==> src/rtl/top_level_wrapper.sv <==
// rtl/top_level_wrapper.sv - memory-mapped single-block SHA-1 engine
module top_level_wrapper (
    input  logic        clk,
    input  logic        reset_n,
    input  logic        write,
    input  logic        read,
    input  logic [31:0] address,
    input  logic [31:0] writedata,
    output logic [31:0] readdata
);

    typedef enum logic [1:0] {IDLE, INIT, ROUND, FINAL} state_t;

    localparam logic [31:0] IV0 = 32'h67452301;
    localparam logic [31:0] IV1 = 32'hEFCDAB89;
    localparam logic [31:0] IV2 = 32'h98BADCFE;
    localparam logic [31:0] IV3 = 32'h10325476;
    localparam logic [31:0] IV4 = 32'hC3D2E1F0;

    state_t      state;
    logic        busy;
    logic        done;
    logic [6:0]  round_cnt;
    logic [31:0] msg   [16];
    logic [31:0] sched [16];
    logic [31:0] h     [5];
    logic [31:0] a, b, c, d, e;

    logic        mapped;
    logic [4:0]  word;
    logic        msg_hit;
    logic        dig_hit;
    logic [3:0]  msg_idx;
    logic [2:0]  dig_idx;
    logic        start_req;
    logic [31:0] rd_mux;
    logic [31:0] f_val;
    logic [31:0] k_val;
    logic [31:0] temp;
    logic [31:0] w_mix;
    logic [31:0] w_next;

    assign mapped    = (address[31:5] == 27'd0);
    assign word      = address[4:0];
    assign msg_hit   = mapped && (word >= 5'd1) && (word <= 5'd16);
    assign dig_hit   = mapped && (word >= 5'd17) && (word <= 5'd21);
    // Word 16 wraps to index 15 through the 4-bit subtraction.
    assign msg_idx   = word[3:0] - 4'd1;
    assign dig_idx   = word[2:0] - 3'd1;
    assign start_req = write && mapped && (word == 5'd0) && writedata[0];

    always_comb begin
        rd_mux = 32'd0;
        if (mapped && word == 5'd0) begin
            rd_mux = {30'd0, done, busy};
        end else if (msg_hit) begin
            rd_mux = msg[msg_idx];
        end else if (dig_hit) begin
            rd_mux = h[dig_idx];
        end
    end

    always_comb begin
        f_val = 32'd0;
        k_val = 32'd0;
        if (round_cnt < 7'd20) begin
            f_val = (b & c) | (~b & d);
            k_val = 32'h5A827999;
        end else if (round_cnt < 7'd40) begin
            f_val = b ^ c ^ d;
            k_val = 32'h6ED9EBA1;
        end else if (round_cnt < 7'd60) begin
            f_val = (b & c) | (b & d) | (c & d);
            k_val = 32'h8F1BBCDC;
        end else begin
            f_val = b ^ c ^ d;
            k_val = 32'hCA62C1D6;
        end
    end

    // sched[0] is W_t; the buffer shifts down one word per round.
    assign temp   = {a[26:0], a[31:27]} + f_val + e + k_val + sched[0];
    assign w_mix  = sched[13] ^ sched[8] ^ sched[2] ^ sched[0];
    assign w_next = {w_mix[30:0], w_mix[31]};

    always_ff @(posedge clk) begin
        if (reset_n) begin
            state     <= IDLE;
            busy      <= 1'b0;
            done      <= 1'b0;
            readdata  <= 32'd0;
            round_cnt <= 7'd0;
            a <= 32'd0;
            b <= 32'd0;
            c <= 32'd0;
            d <= 32'd0;
            e <= 32'd0;
            for (int i = 0; i < 16; i++) begin
                msg[i]   <= 32'd0;
                sched[i] <= 32'd0;
            end
            for (int i = 0; i < 5; i++) begin
                h[i] <= 32'd0;
            end
        end else begin
            if (read) begin
                readdata <= rd_mux;
            end
            if (write && !busy && msg_hit) begin
                msg[msg_idx] <= writedata;
            end

            case (state)
                IDLE: begin
                    if (start_req) begin
                        busy  <= 1'b1;
                        done  <= 1'b0;
                        state <= INIT;
                    end
                end
                INIT: begin
                    h[0] <= IV0;
                    h[1] <= IV1;
                    h[2] <= IV2;
                    h[3] <= IV3;
                    h[4] <= IV4;
                    a <= IV0;
                    b <= IV1;
                    c <= IV2;
                    d <= IV3;
                    e <= IV4;
                    for (int i = 0; i < 16; i++) begin
                        sched[i] <= msg[i];
                    end
                    round_cnt <= 7'd0;
                    state     <= ROUND;
                end
                ROUND: begin
                    a <= temp;
                    b <= a;
                    c <= {b[1:0], b[31:2]};
                    d <= c;
                    e <= d;
                    for (int i = 0; i < 15; i++) begin
                        sched[i] <= sched[i + 1];
                    end
                    sched[15] <= w_next;
                    round_cnt <= round_cnt + 7'd1;
                    if (round_cnt == 7'd79) begin
                        state <= FINAL;
                    end
                end
                FINAL: begin
                    h[0] <= h[0] + a;
                    h[1] <= h[1] + b;
                    h[2] <= h[2] + c;
                    h[3] <= h[3] + d;
                    h[4] <= h[4] + e;
                    busy  <= 1'b0;
                    done  <= 1'b1;
                    state <= IDLE;
                end
                default: state <= IDLE;
            endcase
        end
    end

endmodule

==> config.mk <==
export PLATFORM = asap7
export DESIGN_NAME = top_level_wrapper
export DESIGN_NICKNAME = d
export VERILOG_FILES = /design/src/rtl/top_level_wrapper.sv
export SDC_FILE = /design/constraint.sdc
export NUM_CORES = 2
export LEC_CHECK = 0
export ABC_CLOCK_PERIOD_IN_PS = 765
export BUFFER_PORTS_ARGS = -buffer_cell BUFx2_ASAP7_75t_R
export CORE_UTILIZATION = 40
export CORNER = BC
export DETAILED_ROUTE_END_ITERATION = 6
export GPL_TIMING_DRIVEN = 0
export PLACE_DENSITY = 0.67
export SETUP_SLACK_MARGIN = 30.0
export SYNTH_ARGS = -nofsm -noshare
export SYNTH_HDL_FRONTEND = slang
export SYNTH_SLANG_ARGS = --single-unit
==> constraint.sdc <==
# times in ps, capacitances in fF
create_clock -name clk -period 765 [get_ports clk]
set_input_delay 76.5 -clock clk [delete_from_list [all_inputs] [get_ports clk]]
set_output_delay 76.5 -clock clk [all_outputs]
set_load 5 [all_outputs]
; After elaboration in Yosys (flattened, before gate mapping)
; Memories as Yosys holds them, arrays and structs flattened.
; Cells that the tools add are included.
[classes]
add_sub_neg = 12
magnitude_cmp = 7
n_eq_ne = 6
n_mux = 81
bitwise_logic = 55
n_reduce_logical = 19
[op_table]
columns = operator, n
row1 = 32-bit 2-to-1 mux, 51
row2 = 32-bit one-hot mux with 2 select lines, 5
row3 = 32-bit adder, 9
row4 = 32-bit XOR, 5
row5 = 32-bit AND, 4
row6 = 32-bit bitwise OR, 3
row7 = 1-bit bitwise OR, 42
row8 = 32-bit NOT, 1
row9 = 32-bit OR reduction, 1
row10 = 31-bit 2-to-1 mux, 1
row11 = 27-bit logical NOT, 1
row12 = 1-bit 2-to-1 mux, 17
row13 = "7-bit by 6-bit < comparator with 1-bit output, second input constant", 2
row14 = 7-bit one-hot mux with 2 select lines, 1
row15 = "5-bit less-or-equal comparator, second input constant", 2
row16 = 1-bit logical AND, 10
row17 = 2-bit one-hot mux with 4 select lines, 1
row18 = "7-bit by 1-bit adder with 7-bit output, second input constant", 1
row19 = "7-bit == test, second input constant", 1
row20 = "7-bit by 5-bit < comparator with 1-bit output, second input constant", 1
row21 = "5-bit by 1-bit >= comparator with 1-bit output, second input constant", 1
row22 = "5-bit >= comparator, second input constant", 1
row23 = 5-bit logical NOT, 1
row24 = "2-bit == test, second input constant", 2
row25 = 11 further kinds, 16
[word_totals]
register_bits = 203
ramBits = 1184
output_inout_bits = 32
elab_cells = 193
mem_count = 3
[mem_list]
columns = memory, words, word_bits, read_ports, rd_clocked_by_memory_dff, write_ports, line_no
row1 = msg, 16, 32, 17, 0, 16, 24  ; logic [31:0] msg [16];
row2 = sched, 16, 32, 16, 0, 16, 25  ; logic [31:0] sched [16];
row3 = h, 5, 32, 6, 0, 5, 26  ; logic [31:0] h [5];

; Logic depth before layout (Yosys ltp)
[depth]
depth_word = 11
ltp_mapped = 29
depth_no_buf = 26

; Least setup slack after synthesis
; No wires, ideal clock.
[synth_timing]
path_type = reg-to-reg
from = register round_cnt[3]
to = register a[31]
setup_time_ps = 15.4
arrival_ps = 665.1
required_time_ps = 749.6
slack_ps = 84.6
stages_incl_launch_ff = 29
n_path_buf = 3
synth_period_minus_slack_ps = 680.4
path_cell_list = DFFHQNx1 BUFx2 AOI21x1 OR2x2 BUFx2 NAND2x1 INVx1 BUFx2 AND2x2 AOI21x1 AO21x1 FAx1 INVx1 FAx1 INVx1 FAx1 FAx1 INVx1 MAJx2 MAJx2 OA21x2 OA31x2 OR3x1 OA211x2 OR2x2 OA211x2 OA21x2 XNOR2x2 AO32x1
[synth_between]
elab_chain_len = 9
elab_cells_between_ends = 14
cone_classes = add/sub (4) / order compare (3) / mux (7)
[synth_lines]
columns = item, line_no
row1 = from (decl), 23  ; logic [6:0] round_cnt;
row2 = from (signal assigned), 148  ; round_cnt <= round_cnt + 7'd1;
row3 = 7-bit by 6-bit < comparator with 1-bit output, 72  ; end else if (round_cnt < 7'd60) begin
row4 = 32-bit 2-to-1 mux, 72
row5 = 32-bit 2-to-1 mux, 69  ; end else if (round_cnt < 7'd40) begin
row6 = 32-bit 2-to-1 mux, 66  ; if (round_cnt < 7'd20) begin
row7 = 32-bit adder (2 in a row), 82  ; assign temp = {a[26:0], a[31:27]} + f_val + e + k_val + sched[0];
row8 = 32-bit adder (*) (2 in a row), 82
row9 = 32-bit one-hot mux with 2 select lines (*), 113  ; case (state)
row10 = to (signal assigned), 139  ; a <= temp;
row11 = to (decl), 27  ; logic [31:0] a, b, c, d, e;
; Mark *: on every way between the ends. The rest lies on a longest branch, timed or not.
; A chain may end at the register's enable or synchronous reset.

; Worst setup path after layout
; Same ends and word-level chain as after synthesis.

==> impl_results.md <==
- TritonCTS sink count: around 1400
- Cell type group with the largest total delay on the critical path: adder cells
- Combinational fraction of design power: under 10%
- Internal power summed over all cells: about 4.5 mW
- Count of H-tree levels built during CTS: 3
- Source-to-sink clock delay at the later pin of the worst-skew pair: roughly 96 ps
- Maximum number of pins on one net before global-route repair: 26
- TritonCTS clock tree: built
- Row count: between 200 and 250
- Via/cell ratio: approximately 9.5
- Cell area after technology mapping: about 0.0012 mm²
- Wire length per cell after detailed routing: around 4.5 µm
- Routed vias: roughly 110k
- Die outline height: slightly below 60 µm
- First-pass GRT wire length: roughly 66000 µm
- Nature of the critical path endpoint: register
- Longest Clk Path Bufs: 3
- Ratio of final minimum period to clock period: 96.67%
- Area fraction of the dominant cell type after synthesis: 32.62%
- Arr. time, crit path: between 800 and 900 ps
- Die Span X: a little under 60 µm
- Period minus WS final: approximately 740 ps
- Main area contributors after synthesis: DFFHQNx1 (33%), OA211x2 (12%), OR3x1 (8.0%), AO21x1 (6.3%), INVx1 (5.9%)
- Number of design rule violations left after detail routing: 0
- Total count of max-transition violations in the final report: 0
- Slew headroom: around 63%
- Setup Skew: between 15 and 20 ps
- Nature of the critical path startpoint: register
- Setup repair after global routing missed its margin: false
- Leak: slightly below 1000 nW
- Switching share of total power: between 20% and 30%
- Setup-violating endpoint count in the final report: 0
- Layout filler cell count: ~15000
- Crit-path slowest cell: FAx1
- Count of endpoints failing hold in the final timing report: 0
- Post-synthesis cell type with the largest combined area: DFFHQNx1
- Flop2flop setup slack: about 25 ps
- Share of total power in sequential cells: a little under half
- Final HPWL from detailed placement: 39880 µm
- Synthesized area per cell: between 0.1 and 0.15 µm²
- Number of maximum-capacitance constraint violations: 0
- Run status: finished clean
- Ratio of cells with drive above 1 in the final layout: between 30% and 40%
- HP Class: in -> reg
- Most frequently used flop master after synthesis: DFFHQNx1
- Master cell of the clock root buffer: BUFx16f
- Final #Nets: between 10000 and 15000
- Core box area: between 0.003 and 0.004 mm²
- Total global routing overflow: 0
- Worst setup slack before clock tree synthesis: -8.948 ps
- Cells traversed along the worst timing path: BUFx2 > AOI21x1 > OR2x2 > BUFx2 > NAND2x2 > INVx3 > BUFx2 > AND2x2 > AOI21x1 > AO21x1 > FAx1 > FAx1 > FAx1 > XOR2x2 > AND4x1 > INVx1 > OR3x1 > OA211x2 > OR2x2 > OA211x2 > OA21x2 > XNOR2x2 > AO32x1
- Num CTS Buffers: between 70 and 80
- Die Area: ~0.0033 mm²
- Worst-path clk slew: 22 ps
- Slew at the pin with the worst max-slew slack: ~120 ps
- Number of synthesis warnings: 4
- Net switching power figure: 1.410 mW
- Layout area overhead: 5.940%
- FMAX: 1.352 GHz
- Max IR drop VDD: about 3200 µV
- CP peak stage delay: ~84 ps
- Routed WL: 50520 µm
- Via count of the first global-routing pass: about 90000
- Number of buffers added on ports: 95
- Post-synth cell types: 46
- Total routing usage reported by global routing: between 15 and 20%
- Required arrival time at the worst endpoint: approximately 840 ps
- Mapped Cells: 10450
- Iter 0 DRT Violations: ~3700
- Critical path buffer and inverter count: 5
- Syn_nets: roughly 11000
- Critical path type: reg -> reg
- Seq/Total Area, Yosys: about a third
- Worst hold slack after final layout: between 15 and 20 ps
- First-pass detailed-route iteration total: 6
- Min setup slack post-route: around 25 ps
- Power density relative to cell area: about 4500 mW/mm²
- Post-synthesis async set-or-reset flop share: 0%
- Routability congestion estimate: slightly below 0.8
- Number of top-level design ports: 100
- Starting utilization of the core area: about two fifths
- Seq cells post-synth: 1387
- Antenna cell count: 0
- Number of antenna-violating nets in the routed design: 0
- Max Fanout on Critical Path: 10
- Share of total power in the clock network: a little under half
flip-flops by register name, indices dropped and copies added (netlist names):
| name | count |
|---|---|
| busy | 1 |
| c | 32 |
| d | 32 |
| readdata | 32 |
| e | 32 |
| state | 2 |
| b | 32 |
| sched | 512 |
| h | 160 |
| done | 1 |
| round_cnt | 7 |
| msg | 512 |
| a | 32 |
final timing paths:
path	start	end	depth (start not counted)
setup / recovery	round_cnt[3]	a[31]	23
hold / removal	writedata[4]	msg[10][4]	2
setup reg to reg	round_cnt[3]	a[31]	23
hold reg to reg	h[0][1]	h[0][1]	1
metal layers:
metal  GRT usage [%]  wire (µm)  up-vias
M5             8.433       4095      117
M2             34.61      14810    58460
M7                 0          3        -
M3             33.45      22870    11800
M4             8.482       8615     1890
M1                 -          -    35570
M6          0.001844        119        4
timing repair:
action / in CTS / in global routing
setup buffers: 4 / 4
setup endpoints to repair: 7 / 3
pin swaps: 4 / 6
hold buffers: 27 / 0
gates resized for setup: 3 / 3
hold endpoints to repair: 63 / 0
power by group through the flow:
stage | combinational, mW | clock [mW] | sequential (mW)
6_report | 0.413 | 2.77 | 2.74
5_1_grt | 0.409 | 2.82 | 2.74
4_1_cts | 0.395 | 2.74 | 2.74
3_5_place_dp | 0.390 | 0 | 2.84
3_3_place_gp | 0.389 | 0 | 2.84
2_1_floorplan | 0.260 | 0 | 2.83
cells in the final DEF, fill, tap and decap left out, types with 22 or more instances in the layout:
master,n
AO21x1,888
OR2x2,630
AO221x1,154
AOI221x1,31
OA22x2,22
OR3x1,1139
INVx1,1669
XOR2x2,159
OAI21x1,90
AND4x1,26
OAI22x1,60
DFFHQNx1,1387
AOI21x1,104
AO32x1,89
XNOR2x2,283
OR4x1,28
NOR2x1,55
NAND2x1,416
MAJx2,179
FAx1,123
AOI211x1,48
AND3x1,157
OA21x2,172
BUFx24,81
AND2x2,246
OA211x2,1275
BUFx2,1074
cell families after synthesis:
kind of cell    count (synthesis)  synth area share [%]
simple gates                 2733                 19.49
xor+xnor                      442                 5.718
buf+inv                      2619                 11.50
compound gates               2963                 26.75
fa+ha+maj                     302                 3.920
flops                        1387                 32.62
cell type report:
class                      count  area (µm²)  area share, %
multi-input combinational   6440       692.9          52.76
buffer                       949       69.53          5.294
timing repair buffer         130       9.594         0.7304
clock inverter                25       5.088         0.3874
tap                          617       17.99          1.370
inverter                    1670       73.08          5.564
clock buffer                 115       40.78          3.105
sequential                  1387       404.4          30.79
synthesized netlist by cell type, types with 90 or more instances:
master,n
INVx1,1670
DFFHQNx1,1387
OA211x2,1275
OR3x1,1139
BUFx2,940
AO21x1,888
OR2x2,630
NAND2x1,417
XNOR2x2,283
AND2x2,247
MAJx2,179
OA21x2,172
XOR2x2,159
AND3x1,157
AO221x1,154
FAx1,123
AOI21x1,104
OAI21x1,90
metrics by stage:
stage	instances	utilization, %	cell area [µm²]	power, mW	setup TNS [ps]
2_1_floorplan	10450	-	1240	3.094	0
3_3_place_gp	11160	41.08	1265	3.224	-2.437
3_5_place_dp	11160	41.08	1265	3.226	-16.48
4_1_cts	11330	42.65	1313	5.879	0
5_1_grt	11330	42.66	1313	5.963	0
6_report	11330	42.66	1313	5.919	0
Power figures use the tool's default switching activity.
